$ cat config.mk
export PLATFORM = ihp-sg13g2
export DESIGN_NAME = hazard_stall_ctrl
export DESIGN_NICKNAME = d
export VERILOG_FILES = /design/src/rtl/hazard_stall_ctrl.sv
export SDC_FILE = /design/constraint.sdc
export NUM_CORES = 1
export LEC_CHECK = 0
export CORE_MARGIN = 22
export CORE_UTILIZATION = 35
export DETAILED_ROUTE_END_ITERATION = 6
export DONT_BUFFER_PORTS = 1
export GPL_ROUTABILITY_DRIVEN = 1
export PLACE_DENSITY = 0.58
export SYNTH_ARGS = -nofsm -noshare
export SYNTH_HDL_FRONTEND = slang
export SYNTH_SLANG_ARGS = --single-unit
export TNS_END_PERCENT = 30
$ cat constraint.sdc
create_clock -name clk -period 2.56 [get_ports clk]
set_input_delay 0.512 -clock clk [delete_from_list [all_inputs] [get_ports clk]]
set_output_delay 0.512 -clock clk [all_outputs]
set_load 0.005 [all_outputs]
$ cat src/rtl/hazard_stall_ctrl.sv
// hazard_stall_ctrl: pipeline stall/flush controller for a 5-stage in-order core.
// It resolves load-use hazards, taken-branch flushes and data-memory wait states,
// and has a sticky timeout error that only reset clears. Control outputs are
// combinational from the registered state and the current inputs.
//
// Memory handshake: dmem_req marks an access issued by MEM this cycle, and
// dmem_ready marks its completion in the same cycle. A stall is dmem_req & !dmem_ready.
// dmem_ready without dmem_req carries no meaning and is ignored in every state.
module hazard_stall_ctrl #(
  parameter int TIMEOUT = 255
) (
  input  logic        clk,
  input  logic        reset,
  input  logic [4:0]  if_id_rs1,
  input  logic [4:0]  if_id_rs2,
  input  logic        if_id_uses_rs2,
  input  logic        id_ex_memread,
  input  logic [4:0]  id_ex_writereg,
  input  logic        ex_branch_taken,
  input  logic        dmem_req,
  input  logic        dmem_ready,
  output logic        pc_write,
  output logic        if_id_write,
  output logic        if_id_flush,
  output logic        id_ex_bubble,
  output logic        ex_mem_hold,
  output logic        mem_timeout,
  output logic [1:0]  fsm_state,
  output logic [15:0] stall_count
);

  typedef enum logic [1:0] {
    RUN      = 2'b00,
    MEM_WAIT = 2'b01,
    ERROR    = 2'b10,
    ILLEGAL  = 2'b11
  } state_t;

  // wait_cnt reaches this value on the last MEM_WAIT cycle before the error.
  localparam logic [7:0] LAST_WAIT = 8'(TIMEOUT - 1);

  state_t      state_q, state_d;
  logic [7:0]  wait_cnt_q, wait_cnt_d;
  logic        branch_pending_q, branch_pending_d;
  logic        mem_timeout_q, mem_timeout_d;
  logic [15:0] stall_count_q, stall_count_d;

  logic load_use;
  logic mem_stall;
  logic mem_done;

  // Hazard detection. x0 is never a real destination, so it cannot cause a hazard.
  always_comb begin
    load_use  = id_ex_memread && (id_ex_writereg != 5'd0) &&
                ((id_ex_writereg == if_id_rs1) ||
                 (if_id_uses_rs2 && (id_ex_writereg == if_id_rs2)));
    mem_stall = dmem_req && !dmem_ready;
    mem_done  = dmem_req && dmem_ready;
  end

  // Next state and pipeline controls. In RUN the priority is memory stall, then branch, then load-use.
  always_comb begin
    state_d          = state_q;
    wait_cnt_d       = wait_cnt_q;
    branch_pending_d = branch_pending_q;
    mem_timeout_d    = mem_timeout_q;
    pc_write         = 1'b1;
    if_id_write      = 1'b1;
    if_id_flush      = 1'b0;
    id_ex_bubble     = 1'b0;
    ex_mem_hold      = 1'b0;

    case (state_q)
      RUN: begin
        if (mem_stall) begin
          pc_write         = 1'b0;
          if_id_write      = 1'b0;
          ex_mem_hold      = 1'b1;
          state_d          = MEM_WAIT;
          wait_cnt_d       = 8'd0;
          branch_pending_d = ex_branch_taken;
        end else if (ex_branch_taken) begin
          if_id_flush  = 1'b1;
          id_ex_bubble = 1'b1;
        end else if (load_use) begin
          pc_write     = 1'b0;
          if_id_write  = 1'b0;
          id_ex_bubble = 1'b1;
        end
      end
      MEM_WAIT: begin
        if (!mem_done) begin
          pc_write         = 1'b0;
          if_id_write      = 1'b0;
          ex_mem_hold      = 1'b1;
          branch_pending_d = branch_pending_q || ex_branch_taken;
          if (wait_cnt_q == LAST_WAIT) begin
            state_d       = ERROR;
            mem_timeout_d = 1'b1;
          end else begin
            wait_cnt_d = wait_cnt_q + 8'd1;
          end
        end else begin
          // A branch that resolved while memory was stalled is applied now.
          if (ex_branch_taken || branch_pending_q) begin
            if_id_flush  = 1'b1;
            id_ex_bubble = 1'b1;
          end else if (load_use) begin
            pc_write     = 1'b0;
            if_id_write  = 1'b0;
            id_ex_bubble = 1'b1;
          end
          state_d          = RUN;
          branch_pending_d = 1'b0;
        end
      end
      ERROR: begin
        pc_write      = 1'b0;
        if_id_write   = 1'b0;
        ex_mem_hold   = 1'b1;
        mem_timeout_d = 1'b1;
      end
      default: begin
        state_d = RUN;
      end
    endcase

    // The pipeline is frozen without holding while reset is asserted.
    if (reset) begin
      pc_write     = 1'b0;
      if_id_write  = 1'b0;
      if_id_flush  = 1'b0;
      id_ex_bubble = 1'b0;
      ex_mem_hold  = 1'b0;
    end
  end

  // Saturating count of stalled cycles. ERROR cycles are not counted.
  always_comb begin
    stall_count_d = stall_count_q;
    if (!pc_write && (state_q != ERROR) && (stall_count_q != 16'hFFFF)) begin
      stall_count_d = stall_count_q + 16'd1;
    end
  end

  // State registers. Reset overrides every other event.
  always_ff @(posedge clk) begin
    if (reset) begin
      state_q          <= RUN;
      wait_cnt_q       <= 8'd0;
      branch_pending_q <= 1'b0;
      mem_timeout_q    <= 1'b0;
      stall_count_q    <= 16'd0;
    end else begin
      state_q          <= state_d;
      wait_cnt_q       <= wait_cnt_d;
      branch_pending_q <= branch_pending_d;
      mem_timeout_q    <= mem_timeout_d;
      stall_count_q    <= stall_count_d;
    end
  end

  assign fsm_state   = state_q;
  assign mem_timeout = mem_timeout_q;
  assign stall_count = stall_count_q;

endmodule

**Word level (Yosys, flattened, before mapping)**

Index checks and enable logic that the tools add are counted.

- Register bits: 28
- Latch bits: 0
- RAM bits: 0
- Memory bits (read-only): 0
- Input port bits: 22
- Logic and storage cells: 77
- Memories kept: 0

- Add/subtract/negate cells: 2
- Multipliers: 0
- Div/mod/pow operators: 0
- $lt $le $gt $ge: 0
- Eq/ne operators: 12
- Shift-type cells: 0
- Muxes and demuxes: 38
- Bitwise logic cells: 1
- Reduce and logical (&&, ||, !) cells: 19

Operator list:

| kind | number |
|---|---|
| $mux W1 | 24 |
| $mux W8 | 3 |
| $add A16 B1 Y16 const B | 1 |
| $ne A16 B16 Y1 const B | 1 |
| $pmux W8 S2 | 1 |
| $eq A5 B5 Y1 | 2 |
| $ne A2 B2 Y1 const B | 5 |
| $add A8 B1 Y8 const B | 1 |
| $eq A8 B8 Y1 const B | 1 |
| $pmux W1 S2 | 4 |
| $logic_and A1 B1 Y1 | 7 |
| $mux W2 | 3 |
| $pmux W1 S3 | 2 |
| $pmux W2 S3 | 1 |
| $reduce_and A3 Y1 | 2 |
| $reduce_bool A5 Y1 | 1 |
| $reduce_and A4 Y1 | 1 |
| $reduce_bool A2 Y1 | 2 |
| $ne A3 B3 Y1 const B | 1 |
| $eq A2 B1 Y1 const B | 1 |
| $eq A2 B2 Y1 const B | 1 |
| $logic_not A1 Y1 | 2 |
| $logic_not A2 Y1 | 1 |
| $logic_or A1 B1 Y1 | 2 |
| other kinds (2) | 2 |

**Longest topological paths before layout**

Gate-level depths: netlist of the first run.

- Word-level depth: 12
- Mapped depth: 9
- Mapped depth without buffers: 6

**Worst setup path before layout of the first run**

Ideal clock, no wire load.

- Path kind: in2out
- Start point: input if_id_rs2[4]
- End point: output pc_write
- Data arrival time: 1,172 ps
- Path slack: 876 ps
- Stages: 7
- Buffers on the path: 1
- Cell sequence: xor2_1 -> nor4_2 -> a22oi_1 -> nor2_1 -> a21o_1 -> o21ai_1 -> buf_1

- Cells in the longest elaborated chain, start to end: 9

Ends and longest elaborated chain:

| item | RTL line | RTL |
|---|---|---|
| from (decl) | 15 | `input logic [4:0] if_id_rs2,` |
| $eq A5 B5 Y1 * | 56 | `(if_id_uses_rs2 && (id_ex_writereg == if_id_rs2)));` |
| $logic_and A1 B1 Y1 * | 56 |  |
| $logic_or A1 B1 Y1 * | 55 | `((id_ex_writereg == if_id_rs1) \|\|` |
| $logic_and A1 B1 Y1 * | 54 | `load_use = id_ex_memread && (id_ex_writereg != 5'd0) &&` |
| $mux W1 * | -- |  |
| $mux W1 (on tied branches) (2 in series) | -- |  |
| $pmux W1 S3 * | -- |  |
| $mux W1 * | -- |  |
| to (decl) | 22 | `output logic pc_write,` |

Mark *: on every way between the ends. The rest lies on a longest branch, timed or not.

**Worst setup path after layout of the first run**

- Start point: input if_id_rs2[4]
- End point: output if_id_write

- Cells in the longest elaborated chain, start to end: 9

Ends and longest elaborated chain:

| item | RTL line | RTL |
|---|---|---|
| $eq A5 B5 Y1 * | 56 |  |
| $logic_and A1 B1 Y1 * | 56 |  |
| $logic_or A1 B1 Y1 * | 55 |  |
| $logic_and A1 B1 Y1 * | 54 |  |
| $mux W1 * | 85, 108 |  |
| $mux W1 (on tied branches) | 105, 82 |  |
| $mux W1 (on tied branches) | 92, 75 |  |
| $pmux W1 S3 * | 73 | `case (state_q)` |
| $mux W1 * | 129 | `if (reset) begin` |
| to (decl) | 23 | `output logic if_id_write,` |

Marks and branches as above.

==> results of run 1 <==
## metal layers
layer,part of all wire,track usage,vias up
Metal1,-,-,824
Metal2,0.52,0.0976,655
Metal3,0.47,0.0686,8
Metal4,0.0036,0,0
Metal5,0,0,-
## power breakdown
group          internal [µW]  switching, µW  total [µW]
clock network           72.4           91.9         165
logic                   20.3           32.2        52.5
registers                597           5.40         602
total                    690            130         820
## logic make-up (layout without fill, tap and decap cells)
logic type | count (synthesis) | in the layout | share of synthesized area
compound gates | 44 | 44 | 0.138
xor+xnor | 10 | 10 | 0.0439
buf+inv | 25 | 27 | 0.0647
flops | 28 | 28 | 0.415
mux | 8 | 8 | 0.0439
other cells | 1 | 28 | 0.00219
simple gates | 109 | 109 | 0.293
## cell usage after synthesis
| cell | instances | area (µm²) |
|---|---|---|
| and2_1 | 3 | 27.2 |
| nor4_1 | 4 | 43.5 |
| a21oi_1 | 14 | 127 |
| or2_1 | 3 | 27.2 |
| nand2_1 | 16 | 116 |
| nor2b_1 | 12 | 109 |
| mux2_1 | 8 | 145 |
| nor3_2 | 1 | 16.3 |
| a21o_1 | 9 | 114 |
| buf_8 | 3 | 70.8 |
| xor2_1 | 9 | 131 |
| inv_4 | 1 | 10.9 |
| inv_1 | 13 | 70.8 |
| xnor2_1 | 1 | 14.5 |
| a221oi_1 | 1 | 14.5 |
| o21ai_1 | 12 | 109 |
| nand3_1 | 17 | 154 |
| a22oi_1 | 7 | 75.9 |
| nor2_1 | 30 | 218 |
| and3_1 | 2 | 25.4 |
| buf_2 | 2 | 18.1 |
| and4_1 | 4 | 58.1 |
| tiehi | 1 | 7.26 |
| nor4_2 | 1 | 21.8 |
| buf_1 | 6 | 43.5 |
| nand2b_1 | 8 | 72.6 |
| dfrbpq_1 | 28 | 1370 |
| a21oi_2 | 1 | 14.5 |
| nand4_1 | 5 | 54.4 |
| nor3_1 | 3 | 27.2 |
## worst reg2reg max path: cells and delay by family (launching register included)
family          cells  stage delay, ps
compound gates      2             360
buf+inv             2             360
flops               1             240
mux                 1             150
simple gates        3             360
## through the flow
step | total power [µW] | instance area [µm²] | hold WS (ps) | setup slack, ps | instances
floorplan | 661 | 3510 | 280 | 876 | 252
global route | 848 | 3510 | 331 | 710 | 254
CTS | 825 | 3510 | 309 | 826 | 254
global placement | 663 | 3430 | 292 | 690 | 249
detailed placement | 663 | 3430 | 294 | 625 | 249
finish | 820 | 3510 | 310 | 848 | 254
## path summary, 6_finish.rpt
kind                                         to  slack [ps]                     startpoint  cells past startpoint
setup / recovery                    if_id_write         850                   if_id_rs2[4]                      6
setup reg to reg   stall_count[13]$_SDFFE_PP0P_         980      fsm_state[0]$_SDFFE_PP0P_                      8
hold reg to reg   branch_pending_q$_SDFFE_PP0P_         310  branch_pending_q$_SDFFE_PP0P_                      2
hold / removal    branch_pending_q$_SDFFE_PP0P_         310  branch_pending_q$_SDFFE_PP0P_                      2
## area by class of cell
class | count | area (µm²) | area share
inverter | 14 | 81.6 | 0.0233
sequential | 28 | 1370 | 0.391
clock buffer | 5 | 72.6 | 0.0207
multi-input combinational | 171 | 1720 | 0.490
tie | 28 | 203 | 0.0580
timing repair buffer | 8 | 59.9 | 0.0171
## sequential cells by signal, indices dropped and copies added (netlist names)
| register | count |
|---|---|
| stall_count | 16 |
| wait_cnt_q | 8 |
| fsm_state | 2 |
| branch_pending_q | 1 |
| mem_timeout | 1 |
## placed cells by master, fill, tap and decap left out
| cell | instances |
|---|---|
| inv_4 | 1 |
| dfrbpq_1 | 28 |
| nor4_1 | 4 |
| a21oi_1 | 14 |
| a21o_1 | 9 |
| nand3_1 | 17 |
| and3_1 | 2 |
| xor2_1 | 9 |
| a22oi_1 | 7 |
| nand4_1 | 5 |
| a221oi_1 | 1 |
| and4_1 | 4 |
| inv_1 | 13 |
| or2_1 | 3 |
| a21oi_2 | 1 |
| nand2b_1 | 8 |
| buf_1 | 7 |
| nor2_1 | 30 |
| nor4_2 | 1 |
| mux2_1 | 8 |
| nor3_1 | 3 |
| buf_2 | 1 |
| tiehi | 28 |
| nand2_1 | 16 |
| nor3_2 | 1 |
| buf_4 | 5 |
| o21ai_1 | 12 |
| and2_1 | 3 |
| nor2b_1 | 12 |
| xnor2_1 | 1 |
==> qor.txt, run 1 <==
Critical-path cell list - xor2_1 > nor4_2 > a22oi_1 > nor2_1 > a21o_1 > o21ai_1
WL final - 5.90 mm
Metal2 wire length - 3.09 mm
Slew Viols, Final - 0
Min-Delay Path Class - register to register
Count of cell types in the netlist - 30
Max-fanout violation count - 0
Drt first pass iters - 4
Period utilization - 0.669
DR WL Metal3 - 2.79 mm
Final hold vios - 0
Clock sinks - 28
Routed wl Metal4 - 21 µm
Tot GR Track Use - 0.0407
DR DRC count - 0
Core box area - 9160 µm²
Startpoint Class - input port
Standard-cell row count - 25
Status - finished clean
CP top delay family - compound AO/OA/AOI/OAI gates
Initial Util - 0.361
RSZ-0062 raised after global routing - no
Post-route ant nets - 0
Avg Cell Area, Syn - 14.7 µm²
Tapcells - 0
FF+latch count, synth - 28
Clock skew - 4.45 ps
Number of fill cells in the layout - 583
Share of cells above drive strength 1 - 0.0394
Vias per inst - 5.85
CP required - 2050 ps
Least-Margin Pin Slew - 276 ps
Post-CTS Hold Buffers - 0
Crit path largest cell delay - 150 ps
Clock Latency Late Sink - 190 ps
CTS Root Cell - buf_4
Peak supply drop - 1470 µV
Slowest-stage cell, CP - nor4_2
Fmax - 584 MHz
Post-CTS Resized - 0
Critical path buffers and inverters - 0
Pleak - 0.363 µW
Nets - 278
Cell area power density - 234 nW/µm²
Setup TNS Final - 0 ps
Largest net degree at the start of global routing - 40
Number of port buffers - 0
CTS tree - built
Iter 0 DRT Violations - 58
CTS max path bufs - 2
WL per Instance - 23.2 µm
Max-Slew Margin vs Limit - 0.890
Register area share after synthesis - 0.415
H-tree Lvls - 2
Total number of yosys warnings - 1
First-pass GRT wire length - 9.11 mm
Mapped Cells - 225
Worst-path clk slew - 50 ps
Gr ovfl total - 0
Full die area - 19900 µm²
Max Cap Viol - 0
Die Span X - 141 µm
Final HPWL DP - 4.69 mm
RD Place Congestion - 0.543
CTS Buf Count - 5
Final core occ - 0.383
Vias in the first global route - 1469
Die height - 141 µm
Critical Path Sink Type - primary output
Synthesis-to-layout area growth - 5.92%
Initial antenna violation count - 0
Post-Syn Area - 3310 µm²
Vias after detailed routing - 1487
# setup viols final - 0
Critical path fanouts, max - 3
Critical path data arrival time - 1200 ps
Path type of the worst setup path - input port to primary output
# IOs - 46
Period minus WS final - 1710 ps
N_diodes - 0
Setup Fix Bufs, Post-CTS - 0
Power figures use the tool's default switching activity.
==> run 2, diff against run 1 <==
--- a/config.mk
+++ b/config.mk
@@ -5,6 +5,7 @@
 export SDC_FILE = /design/constraint.sdc
 export NUM_CORES = 1
 export LEC_CHECK = 0
+export ABC_AREA = 1
 export CORE_MARGIN = 22
 export CORE_UTILIZATION = 35
 export DETAILED_ROUTE_END_ITERATION = 6
==> constraint.sdc (replaced) <==
create_clock -name clk -period 1.65 [get_ports clk]
set_input_delay 0.33 -clock clk [delete_from_list [all_inputs] [get_ports clk]]
set_output_delay 0.33 -clock clk [all_outputs]
set_load 0.005 [all_outputs]
==> qor.txt, run 2 <==
Gr ovfl total - 0
Largest register FFs - 16
Hold Crit Depth - 1
Path type of the worst setup path - register to register
Non-filler cells, final - 278
Share of cells above drive strength 1 - 0.0899
Register Area - 1380 µm²
Initial Util - 0.355
Inst Count DP - 269
Full die area - 19500 µm²
Least-Margin Pin Slew - 183 ps
Synth cell count leaders - nand2_1 (33), inv_1 (32), nor2_1 (30)
Drt first pass iters - 4
CTS Root Cell - buf_4
Synth area leader - dfrbpq_1
Worst-path clk slew - 50 ps
DP Area - 3390 µm²
CTS max path bufs - 2
Total number of yosys warnings - 1
Synth area leaders - dfrbpq_1 (43%), nand2_1 (7.5%), a21oi_1 (7.4%)
Internal reg-to-reg setup slack - 120 ps
Max Cap Viol - 0
Largest net degree at the start of global routing - 18
Tapcells - 0
CP required - 1730 ps
WL final - 5.76 mm
Post-route cell area - 3530 µm²
Peak supply drop - 2670 µV
H-tree Lvls - 2
Vias in the first global route - 1470
Mapped Cells - 233
Period minus WS final - 1530 ps
Cell area power density - 367 nW/µm²
WL per Instance - 20.7 µm
Post-Syn Area - 3190 µm²
Reg-to-Reg Start - stall_count[0]$_SDFFE_PP0P_
Iter 0 DRT Violations - 63
Pleak - 0.348 µW
Most common flop cell mapped by yosys - dfrbpq_1
Power, Total - 1300 µW
Clock Latency Late Sink - 190 ps
DR DRC count - 0
R2r worst-path depth - 12
Critical path data arrival time - 1610 ps
Setup crit start - stall_count[0]$_SDFFE_PP0P_
Setup WS post-layout - 117 ps
Metal2 wire length - 3.20 mm
Slew Viols, Final - 0
CP endpoint - stall_count[1]$_SDFFE_PP0P_
Synthesis-to-layout area growth - 10.7%
First-pass GRT wire length - 9.01 mm
Vias per inst - 5.41
Status - finished clean
DR WL Metal3 - 2.46 mm
Standard-cell row count - 25
Nets - 302
Max-Slew Margin vs Limit - 0.927
N_diodes - 0
Startpoint Class - register
Fmax - 652 MHz
# setup viols final - 0
RD Place Congestion - 0.491
Clock sinks - 28
Number of port buffers - 0
Min-Delay Path Class - input port to register
Count of cell types in the netlist - 28
Post-route ant nets - 0
Final HPWL DP - 4.69 mm
Max-fanout violation count - 0
CTS Buf Count - 5
Register area share after synthesis - 0.430
FF+latch count, synth - 28
Dpl ws - 90.2 ps
Most common cell in the netlist - nand2_1
Die Span X - 139 µm
Clock skew - 1.38 ps
# IOs - 46
Critical Path Sink Type - register
Number of fill cells in the layout - 583
Routed wl Metal4 - 99 µm
Area of the multi-input gates - 1520 µm²
Vias after detailed routing - 1505
Critical path fanouts, max - 8
CTS tree - built
Avg Cell Area, Syn - 13.7 µm²
Commonest cells after routing, fill and taps aside - nand2_1 (31), inv_1 (31), nor2_1 (30)
Tot GR Track Use - 0.0411
Post-CTS Hold Buffers - 0
Top-area cell type share of the netlist area - 0.430
Die height - 139 µm
Core box area - 8980 µm²
Initial antenna violation count - 0
Period utilization - 0.929
Final hold vios - 0
Worst R2R End - stall_count[1]$_SDFFE_PP0P_
RSZ-0062 raised after global routing - yes
## run 2: cells by family (layout without fill, tap and decap cells)
group | Yosys count | in the layout | synth area share
flops | 28 | 28 | 0.430
compound gates | 39 | 39 | 0.119
xor+xnor | 13 | 13 | 0.0592
buf+inv | 42 | 60 | 0.0990
simple gates | 110 | 110 | 0.291
other cells | 1 | 28 | 0.00228
## run 2: worst min-delay path by stage
stage	from	end	slack, ps
5_1_grt	reset	stall_count[15]$_SDFFE_PP0P_	180
6_report	reset	stall_count[13]$_SDFFE_PP0P_	180
3_5_place_dp	wait_cnt_q[2]$_SDFFE_PP0P_	wait_cnt_q[2]$_SDFFE_PP0P_	300
2_1_floorplan	wait_cnt_q[6]$_SDFFE_PP0P_	wait_cnt_q[6]$_SDFFE_PP0P_	270
4_1_cts	reset	stall_count[13]$_SDFFE_PP0P_	180
3_3_place_gp	wait_cnt_q[6]$_SDFFE_PP0P_	wait_cnt_q[6]$_SDFFE_PP0P_	300
## run 2: routing by layer
| layer | vias to the layer above | GRT usage | part of all wire |
|---|---|---|---|
| Metal1 | 837 | - | - |
| Metal2 | 648 | 0.107 | 0.56 |
| Metal3 | 20 | 0.0626 | 0.43 |
| Metal4 | 0 | 0 | 0.017 |
| Metal5 | - | 0 | 0 |
## run 2: critical path: stages (launching register included)
cell,delay (ps)
dfrbpq_1,190
nand2_2,60
nor3_2,110
nand4_1,160
nor3_2,130
nand4_1,160
nor3_2,130
nand3_1,80
buf_2,120
buf_8,90
nand2_1,50
nand2_1,60
a21oi_2,60
## run 2: power breakdown
| group | switching, µW | internal (µW) | total, µW |
|---|---|---|---|
| clock | 141 | 112 | 254 |
| sequential | 7.31 | 932 | 940 |
| combinational | 65.4 | 36.2 | 102 |
## run 2: area by class of cell
type                    count  area share
clock buffers               5      0.0206
inverters                  33      0.0519
multi-input cells         162       0.429
flip-flops and latches     28       0.391
tie cells                  28      0.0576
repair buffers             22      0.0504
## run 2: repair_timing
item | in CTS | in global routing
setup buffers | 0 | 4
endpoints found under the setup margin | 0 | 16
resized for setup | 0 | 10
## run 2: metrics by stage
step / hold slack, ps / util / setup TNS [ps]
final: 185 / 0.393 / 0
after global routing: 180 / 0.393 / -37.0
after CTS: 185 / 0.386 / 0
after detailed placement: 303 / 0.378 / 0
after global placement: 301 / 0.378 / 0
after floorplan: 275 / - / 0
==> run 3, diff against run 2 <==
==> constraint.sdc (replaced) <==
create_clock -name clk -period 1.5 [get_ports clk]
set_input_delay 0.3 -clock clk [delete_from_list [all_inputs] [get_ports clk]]
set_output_delay 0.3 -clock clk [all_outputs]
set_load 0.005 [all_outputs]
==> qor.txt, run 3 (synthesis gave the netlist of run 2 again) <==
Register Area - 1380 µm²
# setup viols final - 0
DR DRC count - 0
Number of fill cells in the layout - 582
Slew Viols, Final - 0
Nets - 315
H-tree Lvls - 2
Tapcells - 0
Leading cell type in the layout, fill and taps excluded - buf_1
Final hold vios - 0
Period utilization - 0.982
Full die area - 19500 µm²
Die height - 139 µm
Power Internal - 1220 µW
RSZ-0062 raised after global routing - yes
Fmax - 679 MHz
# IOs - 46
CTS tree - built
Clock power share - 0.209
Tot GR Track Use - 0.0433
Clock Latency Late Sink - 190 ps
Status - finished clean
WL final - 5.98 mm
Largest net degree at the start of global routing - 18
Max Cap Viol - 0
Post-route ant nets - 0
Largest register FFs - 16
N_diodes - 0
Critical path data arrival time - 1550 ps
Critical Path Sink Type - register
Critical path fanouts, max - 7
Path type of the worst setup path - register to register
Core box area - 8980 µm²
Initial antenna violation count - 0
Gr ovfl total - 0
Synthesis-to-layout area growth - 15.4%
Drt first pass iters - 4
Post-route cell area - 3680 µm²
Final HPWL DP - 4.87 mm
Max-fanout violation count - 0
Period minus WS final - 1470 ps
Peak supply drop - 2350 µV
CTS Buf Count - 5
P_sw - 237 µW
Initial Util - 0.355
Vias in the first global route - 1552
Sequential Power Share - 0.711
CTS Root Cell - buf_4
Cell area power density - 395 nW/µm²
First-pass GRT wire length - 9.38 mm
Area of the multi-input gates - 1540 µm²
Switching Share - 0.163
Vias per inst - 5.28
Clock sinks - 28
Share of cells above drive strength 1 - 0.112
Standard-cell row count - 25
Commonest cells after routing, fill and taps aside - buf_1 (34), inv_1 (31), nor2_1 (28), tiehi (28)
Min-Delay Path Class - input port to register
Iter 0 DRT Violations - 54
Number of port buffers - 0
WL per Instance - 20.3 µm
Clock skew - 2.04 ps
Least-Margin Pin Slew - 187 ps
Logic pwr share - 0.080
Pleak - 0.339 µW
Worst-path clk slew - 50 ps
DP Area - 3500 µm²
Vias after detailed routing - 1551
Max-Slew Margin vs Limit - 0.925
CP required - 1570 ps
Setup TNS Final - 0 ps
CTS max path bufs - 2
RD Place Congestion - 0.503
Final core occ - 0.410
Die Span X - 139 µm
Startpoint Class - register
[run 3: critical path: stages (launching register included)]
cell	delay [ps]
dfrbpq_2	200
nand2_2	60
nor3_2	80
nand4_1	150
nor3_2	110
nand4_1	170
nor3_2	120
nand3_1	90
buf_4	110
buf_1	90
nand2_1	50
nand2_1	50
a21oi_1	60
[run 3: path summary, 6_finish.rpt]
path | from | end | slack (ps) | cells after the start
max | stall_count[1]$_SDFFE_PP0P_ | stall_count[3]$_SDFFE_PP0P_ | 30 | 12
max reg2reg | stall_count[1]$_SDFFE_PP0P_ | stall_count[3]$_SDFFE_PP0P_ | 30 | 12
min reg2reg | stall_count[3]$_SDFFE_PP0P_ | stall_count[3]$_SDFFE_PP0P_ | 300 | 2
min | reset | stall_count[13]$_SDFFE_PP0P_ | 150 | 1
[run 3: area by class of cell]
type,instances,share of cell area
multi-input cells,162,0.419
flip-flops and latches,28,0.374
repair buffers,35,0.0764
tie cells,28,0.0552
inverters,33,0.0498
clock buffers,8,0.0256
[run 3: metrics by stage]
step                hold WS, ps  total power, µW  instances  setup WS [ps]
CTS                         155             1470        289          -11.4
global placement            299             1160        281           17.7
floorplan                   275             1140        260          -44.6
global route                145             1510        294           -161
detailed placement          303             1160        281          -2.94
finish                      153             1450        294           27.2
[run 3: repair_timing]
item,4_1_cts,5_1_grt
endpoints found under the hold margin,0,0
endpoints found under the setup margin,3,21
setup buffers,0,5
hold buffers,0,0
gates resized for setup,0,14
pin swaps,0,2
[run 3: power by group through the flow]
stage	Sequential, µW	Combinational, µW	Clock (µW)
global placement	1050	111	0
global route	1030	135	346
CTS	1030	113	327
detailed placement	1050	112	0
finish	1030	116	303
floorplan	1050	88.1	0
[run 3: routing by layer]
layer,share of wire,up-vias,wire (µm),track usage
Metal5,0,-,0,0
Metal1,-,863,-,-
Metal3,0.45,20,2710,0.0697
Metal4,0.013,0,77,0
Metal2,0.53,668,3200,0.108
